$ cat config.mk
export PLATFORM = ihp-sg13g2
export DESIGN_NAME = kbd_cmd_scheduler
export DESIGN_NICKNAME = d
export VERILOG_FILES = /design/src/rtl/kbd_cmd_scheduler.sv
export SDC_FILE = /design/constraint.sdc
export NUM_CORES = 1
export LEC_CHECK = 0
export ABC_AREA = 1
export BUFFER_PORTS_ARGS = -buffer_cell sg13g2_buf_2
export CORE_ASPECT_RATIO = 1.25
export CORE_MARGIN = 25
export CORE_UTILIZATION = 25
export CTS_CLUSTER_SIZE = 7
export DETAILED_ROUTE_END_ITERATION = 12
export REMOVE_ABC_BUFFERS = 1
export SYNTH_ARGS = -nofsm -noshare
export SYNTH_HDL_FRONTEND = slang
export SYNTH_SLANG_ARGS = --single-unit
$ cat constraint.sdc
create_clock -name clk -period 1.9 [get_ports clk]
set_input_delay 0.38 -clock clk [delete_from_list [all_inputs] [get_ports clk]]
set_output_delay 0.38 -clock clk [all_outputs]
set_load 0.02 [all_outputs]
$ cat src/rtl/kbd_cmd_scheduler.sv
// kbd_cmd_scheduler: turns PS/2 set-2 make events into game commands.
// The commands are queued in a small FIFO and handed to the game logic
// at a rate of at most one per game tick, using a valid/ready handshake.
// Optional build macro KEY_REPEAT_EN: when it is defined, a held
// direction key auto-repeats on game ticks. When it is undefined,
// break_pulse is ignored and no repeat logic is built.
//
// Handshake: cmd_valid rises only in response to a tick and then stays
// high. cmd_code stays stable until the cycle in which cmd_ready is
// sampled high while cmd_valid is high. In that cycle the head entry is
// popped, and cmd_valid is low again in the following cycle.

module kbd_cmd_scheduler #(
    parameter int DEPTH        = 8,
    parameter int REPEAT_DELAY = 25,
    parameter int REPEAT_RATE  = 5
) (
    input  logic                     clk,
    input  logic                     reset,
    input  logic                     make_pulse,
    input  logic                     break_pulse,
    input  logic [7:0]               scan_code,
    input  logic                     tick,
    input  logic                     game_over,
    input  logic                     cmd_ready,
    output logic                     cmd_valid,
    output logic [3:0]               cmd_code,
    output logic [$clog2(DEPTH):0]   fifo_count,
    output logic                     overflow,
    output logic                     state_dbg
);

    localparam int AW = $clog2(DEPTH);
    localparam int CW = AW + 1;

    // Reject parameter sets that the pointer and counter logic cannot support.
    if (DEPTH < 2 || (DEPTH & (DEPTH - 1)) != 0 || REPEAT_DELAY < 1 || REPEAT_RATE < 1) begin : g_param_check
        $error("kbd_cmd_scheduler: DEPTH must be a power of two >= 2; repeat counts must be >= 1");
    end

    typedef enum logic {
        S_IDLE    = 1'b0,
        S_PRESENT = 1'b1
    } state_t;

    state_t state;

    // Scan code to command map; 0 means "not a game key".
    function automatic logic [3:0] decode(input logic [7:0] sc);
        logic [3:0] c;
        c = 4'd0;
        case (sc)
            8'h6B, 8'h1C: c = 4'd1;   // LEFT
            8'h74, 8'h23: c = 4'd2;   // RIGHT
            8'h75, 8'h1D: c = 4'd3;   // UP
            8'h72, 8'h1B: c = 4'd4;   // DOWN
            8'h29:        c = 4'd5;   // PLACE
            8'h2D:        c = 4'd6;   // ROTATE
            8'h16:        c = 4'd7;   // SEL1
            8'h1E:        c = 4'd8;   // SEL2
            8'h26:        c = 4'd9;   // SEL3
            default:      c = 4'd0;
        endcase
        return c;
    endfunction

    logic [3:0]    dec_cmd;
    logic          kbd_push;
    logic          rep_fire;
    logic [3:0]    rep_cmd;
    logic          push_req;
    logic [3:0]    push_cmd;
    logic          full;
    logic          do_pop;
    logic          do_push;
    logic          drop;

    logic [3:0]    mem [DEPTH];
    logic [AW-1:0] wr_ptr;
    logic [AW-1:0] rd_ptr;

    assign dec_cmd  = decode(scan_code);
    assign kbd_push = make_pulse && (dec_cmd != 4'd0);

    // A keyboard push and a repeat push never share a cycle: the keyboard wins.
    assign push_cmd = kbd_push ? dec_cmd : rep_cmd;
    assign push_req = (kbd_push || rep_fire) && !game_over;
    assign full     = (fifo_count == CW'(DEPTH));
    assign do_pop   = (state == S_PRESENT) && cmd_ready && !game_over;

    // A push into a full FIFO still succeeds when the head is popped in the same cycle.
    assign do_push  = push_req && (!full || do_pop);
    assign drop     = push_req && full && !do_pop;

    assign state_dbg = (state == S_PRESENT);

`ifdef KEY_REPEAT_EN
    localparam int RMAX = (REPEAT_DELAY > REPEAT_RATE) ? REPEAT_DELAY : REPEAT_RATE;
    localparam int RW   = $clog2(RMAX + 1);
    localparam logic [RW-1:0] DELAY_LAST = RW'(REPEAT_DELAY - 1);
    localparam logic [RW-1:0] RATE_LAST  = RW'(REPEAT_RATE - 1);

    logic          held_valid;
    logic [3:0]    held_cmd;
    logic          rep_phase;   // 0: waiting out the initial delay, 1: repeating
    logic [RW-1:0] rep_cnt;
    logic          make_dir;
    logic          release_key;
    logic          rep_due;

    assign make_dir    = make_pulse && (dec_cmd >= 4'd1) && (dec_cmd <= 4'd4);
    assign release_key = break_pulse && !make_pulse && held_valid && (dec_cmd == held_cmd);
    assign rep_due     = rep_phase ? (rep_cnt == RATE_LAST) : (rep_cnt == DELAY_LAST);
    assign rep_fire    = held_valid && tick && rep_due && !kbd_push && !release_key;
    assign rep_cmd     = held_cmd;

    // Track the last held direction key and count ticks toward its next repeat.
    always_ff @(posedge clk) begin
        if (reset || game_over) begin
            held_valid <= 1'b0;
            held_cmd   <= 4'd0;
            rep_phase  <= 1'b0;
            rep_cnt    <= '0;
        end else if (make_dir) begin
            held_valid <= 1'b1;
            held_cmd   <= dec_cmd;
            rep_phase  <= 1'b0;
            rep_cnt    <= '0;
        end else if (release_key) begin
            held_valid <= 1'b0;
            rep_phase  <= 1'b0;
            rep_cnt    <= '0;
        end else if (held_valid && tick) begin
            if (rep_due) begin
                rep_phase <= 1'b1;
                rep_cnt   <= '0;
            end else begin
                rep_cnt <= rep_cnt + 1'b1;
            end
        end
    end
`else
    logic unused_break;

    assign rep_fire     = 1'b0;
    assign rep_cmd      = 4'd0;
    assign unused_break = break_pulse;
`endif

    // FIFO storage; the entries need no reset because the count guards every read.
    always_ff @(posedge clk) begin
        if (do_push) begin
            mem[wr_ptr] <= push_cmd;
        end
    end

    // FIFO pointers, occupancy and the sticky overflow flag.
    always_ff @(posedge clk) begin
        if (reset) begin
            wr_ptr     <= '0;
            rd_ptr     <= '0;
            fifo_count <= '0;
            overflow   <= 1'b0;
        end else if (game_over) begin
            wr_ptr     <= '0;
            rd_ptr     <= '0;
            fifo_count <= '0;
        end else begin
            if (do_push) begin
                wr_ptr <= wr_ptr + 1'b1;
            end
            if (do_pop) begin
                rd_ptr <= rd_ptr + 1'b1;
            end
            case ({do_push, do_pop})
                2'b10:   fifo_count <= fifo_count + 1'b1;
                2'b01:   fifo_count <= fifo_count - 1'b1;
                default: fifo_count <= fifo_count;
            endcase
            if (drop) begin
                overflow <= 1'b1;
            end
        end
    end

    // Release FSM: present the head entry on a tick, then hold it until the handshake.
    always_ff @(posedge clk) begin
        if (reset || game_over) begin
            state     <= S_IDLE;
            cmd_valid <= 1'b0;
            cmd_code  <= 4'd0;
        end else begin
            case (state)
                S_IDLE: begin
                    if (tick && (fifo_count != '0)) begin
                        state     <= S_PRESENT;
                        cmd_valid <= 1'b1;
                        cmd_code  <= mem[rd_ptr];
                    end
                end
                S_PRESENT: begin
                    if (cmd_ready) begin
                        state     <= S_IDLE;
                        cmd_valid <= 1'b0;
                        cmd_code  <= 4'd0;
                    end
                end
                default: begin
                    state     <= S_IDLE;
                    cmd_valid <= 1'b0;
                    cmd_code  <= 4'd0;
                end
            endcase
        end
    end

endmodule
==> metrics, run 1 <==
Num CTS Buffers=9; post-synthesis cell type count=23; Synth top area share=0.503; Synth-to-Final Area Change=16.9%; synth top area cells=dfrbpq_1 (50%), nand2_1 (9.7%), o21ai_1 (8.6%), a21oi_1 (5.9%), nor2_1 (4.4%); GRT Util Overall=0.0353; Final Net Count=460; CTS Buffer Depth=2; total grt overflow=0; global placement routability congestion=0.494; Tcrit/Tclk final=0.897; clock skew=4.58 ps; CP Max Fanout=8; Hold Path Origin=rd_ptr[2]; Rows=41; vias per cell=5.42; via count=2,422; die footprint=37,100 um^2; P_sw=0.315 mW; Reg power frac=0.683; Reg2Reg Setup Slack=560 ps; # H-tree levels=3; fmax=0.587 GHz; Routed WL=9210 um; DRC=0; total number of yosys warnings=1; drt wl/cell=20.6 um; first-pass GRT wire length=14,800 um; Placed Area=5680 um^2; Comb power frac=0.027; final hold vios=0; reg2reg start=state_dbg; most frequent cells after synthesis=nand2_1 (68), dfrbpq_1 (52), o21ai_1 (48); CORE AREA=19,600 um^2; HP Class=register to register; Yosys top cell by area=dfrbpq_1; Pint=1.85 mW; final setup fails=0; Req. time, crit path=1940 ps; Buffers on Ports=24; clock edge transition at the registers on the reported setup and hold paths=30 ps; r2r worst-path depth=7; kind of end point of the critical path=register; die width=177 um; status=finished clean; worst vdd rail ir drop=0.00351 V; vias in the first global route=2,393; sequential share of the synthesized area=0.503; clk root buf=buf_8; most common cell in the synthesized netlist=nand2_1; fin area=5920 um^2; Syn Inst Count=354; Switching Share=0.145; crit path launch type=primary input; syn avg cell area=14.3 um^2; initial antenna violation count=0; pin slew with the least headroom to its limit=302 ps; Static Leakage=872 nW; CTS tree=done; share of cells above drive strength 1=0.152; count of pins over their slew limit=0; PwrDens=367 nW/um^2; clock network fraction of design power=0.290; Final min period=1700 ps; largest net degree at the start of global routing=9; cts hold-fix bufs=0; Iteration-0 DRC Markers=135; Final ANT Viol Nets=0; Top FF cell, synth=dfrbpq_1; Syn Std Cell Area=5060 um^2; reg2reg end=mem[5][0]; slew margin rel.=0.879; Setup TNS=0 ps; # diodes=0; Die Height=209 um; hold endpoint=rd_ptr[2]; IO Pins=26; CTS sink cnt=52; Setup Buffers After CTS=0; max-fanout violation count=0; Starting Density=0.258; Clock Latency Late Sink=180 ps; DPL Wire Length=7270 um; CP arrival=1750 ps; Tapcells=0; max-capacitance violation count=0; DR pass1 iterations=4; RSZ-0062 raised after global routing=no; Yosys reg bits=52; Worst Hold Depth=1; WS Path Type=primary input to register; post-cts gate resize count=0
sequential cells by signal, summed over array words and instances (netlist names), named ones only:
| signal | count |
|---|---|
| fifo_count | 4 |
| state_dbg | 1 |
| wr_ptr | 3 |
| rd_ptr | 3 |
| cmd_code | 4 |
| mem | 32 |
| cmd_valid | 1 |
| overflow | 1 |
layer usage:
layer	track usage	up-vias	wire, um
Metal1	-	1319	-
Metal2	0.0943	1049	5280
Metal3	0.0503	54	3530
Metal4	0.00106	0	390
Metal5	0	-	0
stage by stage:
stage | cells | total power, mW | utilization | setup slack (ps) | hold slack, ps
2_1_floorplan | 398 | 1.53 | - | 292 | 257
3_3_place_gp | 434 | 1.55 | 0.289 | 58.6 | 275
3_5_place_dp | 434 | 1.55 | 0.289 | 14.8 | 279
4_1_cts | 447 | 2.19 | 0.301 | 200 | 287
5_1_grt | 447 | 2.23 | 0.301 | 9.63 | 299
6_report | 447 | 2.17 | 0.301 | 195 | 282
worst max-delay path by stage:
stage	depth (start not counted)	from	endpoint
floorplan	13	scan_code[2]	mem[0][2]
global placement	13	scan_code[1]	mem[5][2]
detailed placement	12	scan_code[5]	mem[5][0]
CTS	12	scan_code[5]	mem[5][0]
global route	13	scan_code[0]	mem[5][0]
finish	12	scan_code[5]	mem[5][0]
cell type report:
type | count | area (um^2)
multi-input cells | 251 | 2180
inverters | 43 | 265
repair buffers | 36 | 316
fillers | 1343 | 13700
tie cells | 52 | 377
clock inverters | 4 | 21.8
clock buffers | 9 | 212
flip-flops and latches | 52 | 2550
power groups by stage:
stage / registers (mW) / logic (mW) / clock network, mW
floorplan: 1.50 / 0.0337 / 0
global placement: 1.50 / 0.0544 / 0
detailed placement: 1.50 / 0.0563 / 0
CTS: 1.48 / 0.0564 / 0.648
global route: 1.48 / 0.0656 / 0.683
finish: 1.48 / 0.0580 / 0.629
cell families after synthesis:
logic type      after synthesis  share of synthesized area
flops                        52                      0.503
simple gates                167                      0.277
buf+inv                      50                     0.0652
compound gates               82                      0.148
xor+xnor                      2                    0.00573
other cells                   1                    0.00143
worst max-delay path: stages:
cell	delay, ps
buf_2	80
nand2_1	80
nor2_2	90
nand2_1	80
a21oi_2	120
nor2_2	50
nand3_1	60
nand2_2	100
nor3_2	220
nand4_1	200
buf_1	180
o21ai_1	110
cell usage in the layout (no fill, tap or decap), drive strengths merged:
| master | Yosys | final |
|---|---|---|
| buf | 7 | 45 |
| nor2 | 41 | 41 |
| o21ai | 48 | 48 |
| nor3 | 9 | 9 |
| nor2b | 3 | 3 |
| nand3b | 1 | 1 |
| tiehi | 1 | 52 |
| nand3 | 24 | 24 |
| inv | 43 | 47 |
| nand2b | 8 | 8 |
| xnor2 | 2 | 2 |
| nand2 | 79 | 79 |
| dfrbpq | 52 | 52 |
| nand4 | 2 | 2 |
| a21oi | 34 | 34 |
Note: power is estimated with default switching activity, not from simulation.
==> run 2, diff against run 1 <==
--- a/config.mk
+++ b/config.mk
@@ -10,6 +10,7 @@
 export CORE_ASPECT_RATIO = 1.25
 export CORE_MARGIN = 25
 export CORE_UTILIZATION = 25
+export CTS_BUF_LIST = sg13g2_buf_16
 export CTS_CLUSTER_SIZE = 7
 export DETAILED_ROUTE_END_ITERATION = 12
 export REMOVE_ABC_BUFFERS = 1
==> run 2 against run 1 <==
Combinational power is essentially flat. Clock power increased by 62%. Critical path depth is the same. Hold slack got worse by 1.9 ps. Flip-flop and latch count unchanged. Power is 18% higher. Clock skew decreased by 1.6 ps. Cell area increased by 3.6%. Routed wire length is 0.89% higher. Global-route usage barely moved. Sequential power about the same. Worst setup slack got worse by 12 ps. Critical endpoint unchanged. Largest power group unchanged. Highest routed layer unchanged.
==> metrics, run 2 (synthesis results as in run 1) <==
DPL Wire Length=7270 um; Metal2 Routed Length=5410 um; Req. time, crit path=1930 ps; Reg2Reg Setup Slack=540 ps; die width=177 um; Setup TNS=0 ps; total grt overflow=0; most common cell after layout, fill and taps aside=nand2_1; cts hold-fix bufs=0; RSZ-0062 raised after global routing=no; fmax=0.583 GHz; Metal3 Use GR=0.0493; CP Max Fanout=8; via count=2,416; GRT Util Overall=0.0351; Routed WL=9290 um; CP peak stage delay=220 ps; max reg flops=32; max-fanout violation count=0; final setup fails=0; Setup crit end=mem[5][0]; share of cells above drive strength 1=0.151; clk root buf=buf_16; Static Leakage=865 nW; reg2reg end=fifo_count[1]; Top reg by flops=mem; status=finished clean; CTS sink cnt=52; Metal2 Track Usage GR=0.0952; CTS Buffer Depth=2; first-pass GRT wire length=14,700 um; grt peak-use layer=Metal2; die footprint=37,100 um^2; most frequent cells in the layout=nand2_1 (68), dfrbpq_1 (52), tiehi (52), o21ai_1 (48), inv_1 (40); IO Pins=26; top flop regs=mem x32, cmd_code x4, fifo_count x4; global placement routability congestion=0.494; reg2reg start=fifo_count[0]; CP arrival=1750 ps; DR pass1 iterations=4; drt wl/cell=20.7 um; initial antenna violation count=0; # diodes=0; PwrDens=419 nW/um^2; vias in the first global route=2,379; clock skew=2.93 ps; Worst Setup SP=scan_code[5]; crit path launch type=primary input; Synth-to-Final Area Change=21.0%; clock edge transition at the registers on the reported setup and hold paths=20 ps; HP Class=register to register; vias per cell=5.38; Metal4 WL=305 um; grt Metal4 use=0.000588; Final Net Count=462; max-capacitance violation count=0; Clock Latency Late Sink=160 ps; Critical-path top delay cell=nor3_2; largest net degree at the start of global routing=9; FILL cells=1,327; Tapcells=0; r2r worst-path depth=10; kind of end point of the critical path=register; Tcrit/Tclk final=0.903; CTS tree=done; total length of routed Metal3 wires=3580 um; Num CTS Buffers=9; WS Path Type=primary input to register; final hold vios=0; worst setup margin=183 ps; CP cell instances=buf_2 -> nand2_1 -> nor2_2 -> nand2_1 -> a21oi_2 -> nor2_2 -> nand3_1 -> nand2_2 -> nor3_2 -> nand4_1 -> buf_1 -> o21ai_1; # H-tree levels=3; Rows=41; worst vdd rail ir drop=0.00352 V; pin slew with the least headroom to its limit=295 ps; Starting Density=0.258; Die Height=209 um; pre-CTS setup slack=14.8 ps; DRC=0; slew margin rel.=0.882; CORE AREA=19,600 um^2; Final ANT Viol Nets=0; count of pins over their slew limit=0; Iteration-0 DRC Markers=144; Buffers on Ports=24; Final min period=1720 ps
==> run 2: changes by cell type in the layout (fill, tap and decap cells not counted), sizes merged <==
cell / previous run / this run
buf: 45 / 47
==> run 2: worst min path at each step <==
stage	from	to	slack (ps)	cells past startpoint
final	rd_ptr[2]	rd_ptr[2]	280	1
after CTS	rd_ptr[2]	rd_ptr[2]	290	1
after global routing	rd_ptr[2]	register	290	1
after detailed placement	mem[6][2]	mem[6][2]	280	2
after global placement	rd_ptr[2]	register	280	1
after floorplan	rd_ptr[2]	register	260	1
==> run 2: repair_timing <==
action	4_1_cts	5_1_grt
resized for setup	0	0
setup endpoints to repair	0	1
setup buffers	0	2
==> run 2: report_power, final <==
group          switching [mW]  internal [mW]
logic                  0.0414         0.0169
clock network           0.327          0.695
registers            0.000603           1.48
total                   0.369           2.20
==> run 2: cell type report <==
class / count / area (um^2) / area share
clock buffer: 9 / 408 / 0.0666
multi-input combinational: 251 / 2180 / 0.356
tie: 52 / 377 / 0.0616
timing repair buffer: 38 / 330 / 0.0539
inverter: 43 / 265 / 0.0432
sequential: 52 / 2550 / 0.416
clock inverter: 4 / 21.8 / 0.00355
==> run 2: routing by layer <==
metal,part of all wire,vias up
Metal5,0,-
Metal4,0.033,0
Metal3,0.38,40
Metal2,0.58,1054
Metal1,-,1322
==> run 2: worst max-delay path, delay by kind of cell <==
| family | cells | cell delay, ps |
|---|---|---|
| buf+inv | 2 | 260 |
| compound gates | 2 | 230 |
| simple gates | 8 | 870 |
==> run 2: stage by stage <==
step                      hold slack [ps]  area (um^2)  power, mW  utilization  cells
after floorplan                       257         5370       1.53            -    398
after global placement                275         5680       1.55        0.289    434
after detailed placement              279         5680       1.55        0.289    434
after CTS                             285         6110       2.58        0.311    447
after global routing                  294         6130       2.62        0.312    449
final                                 280         6130       2.57        0.312    449
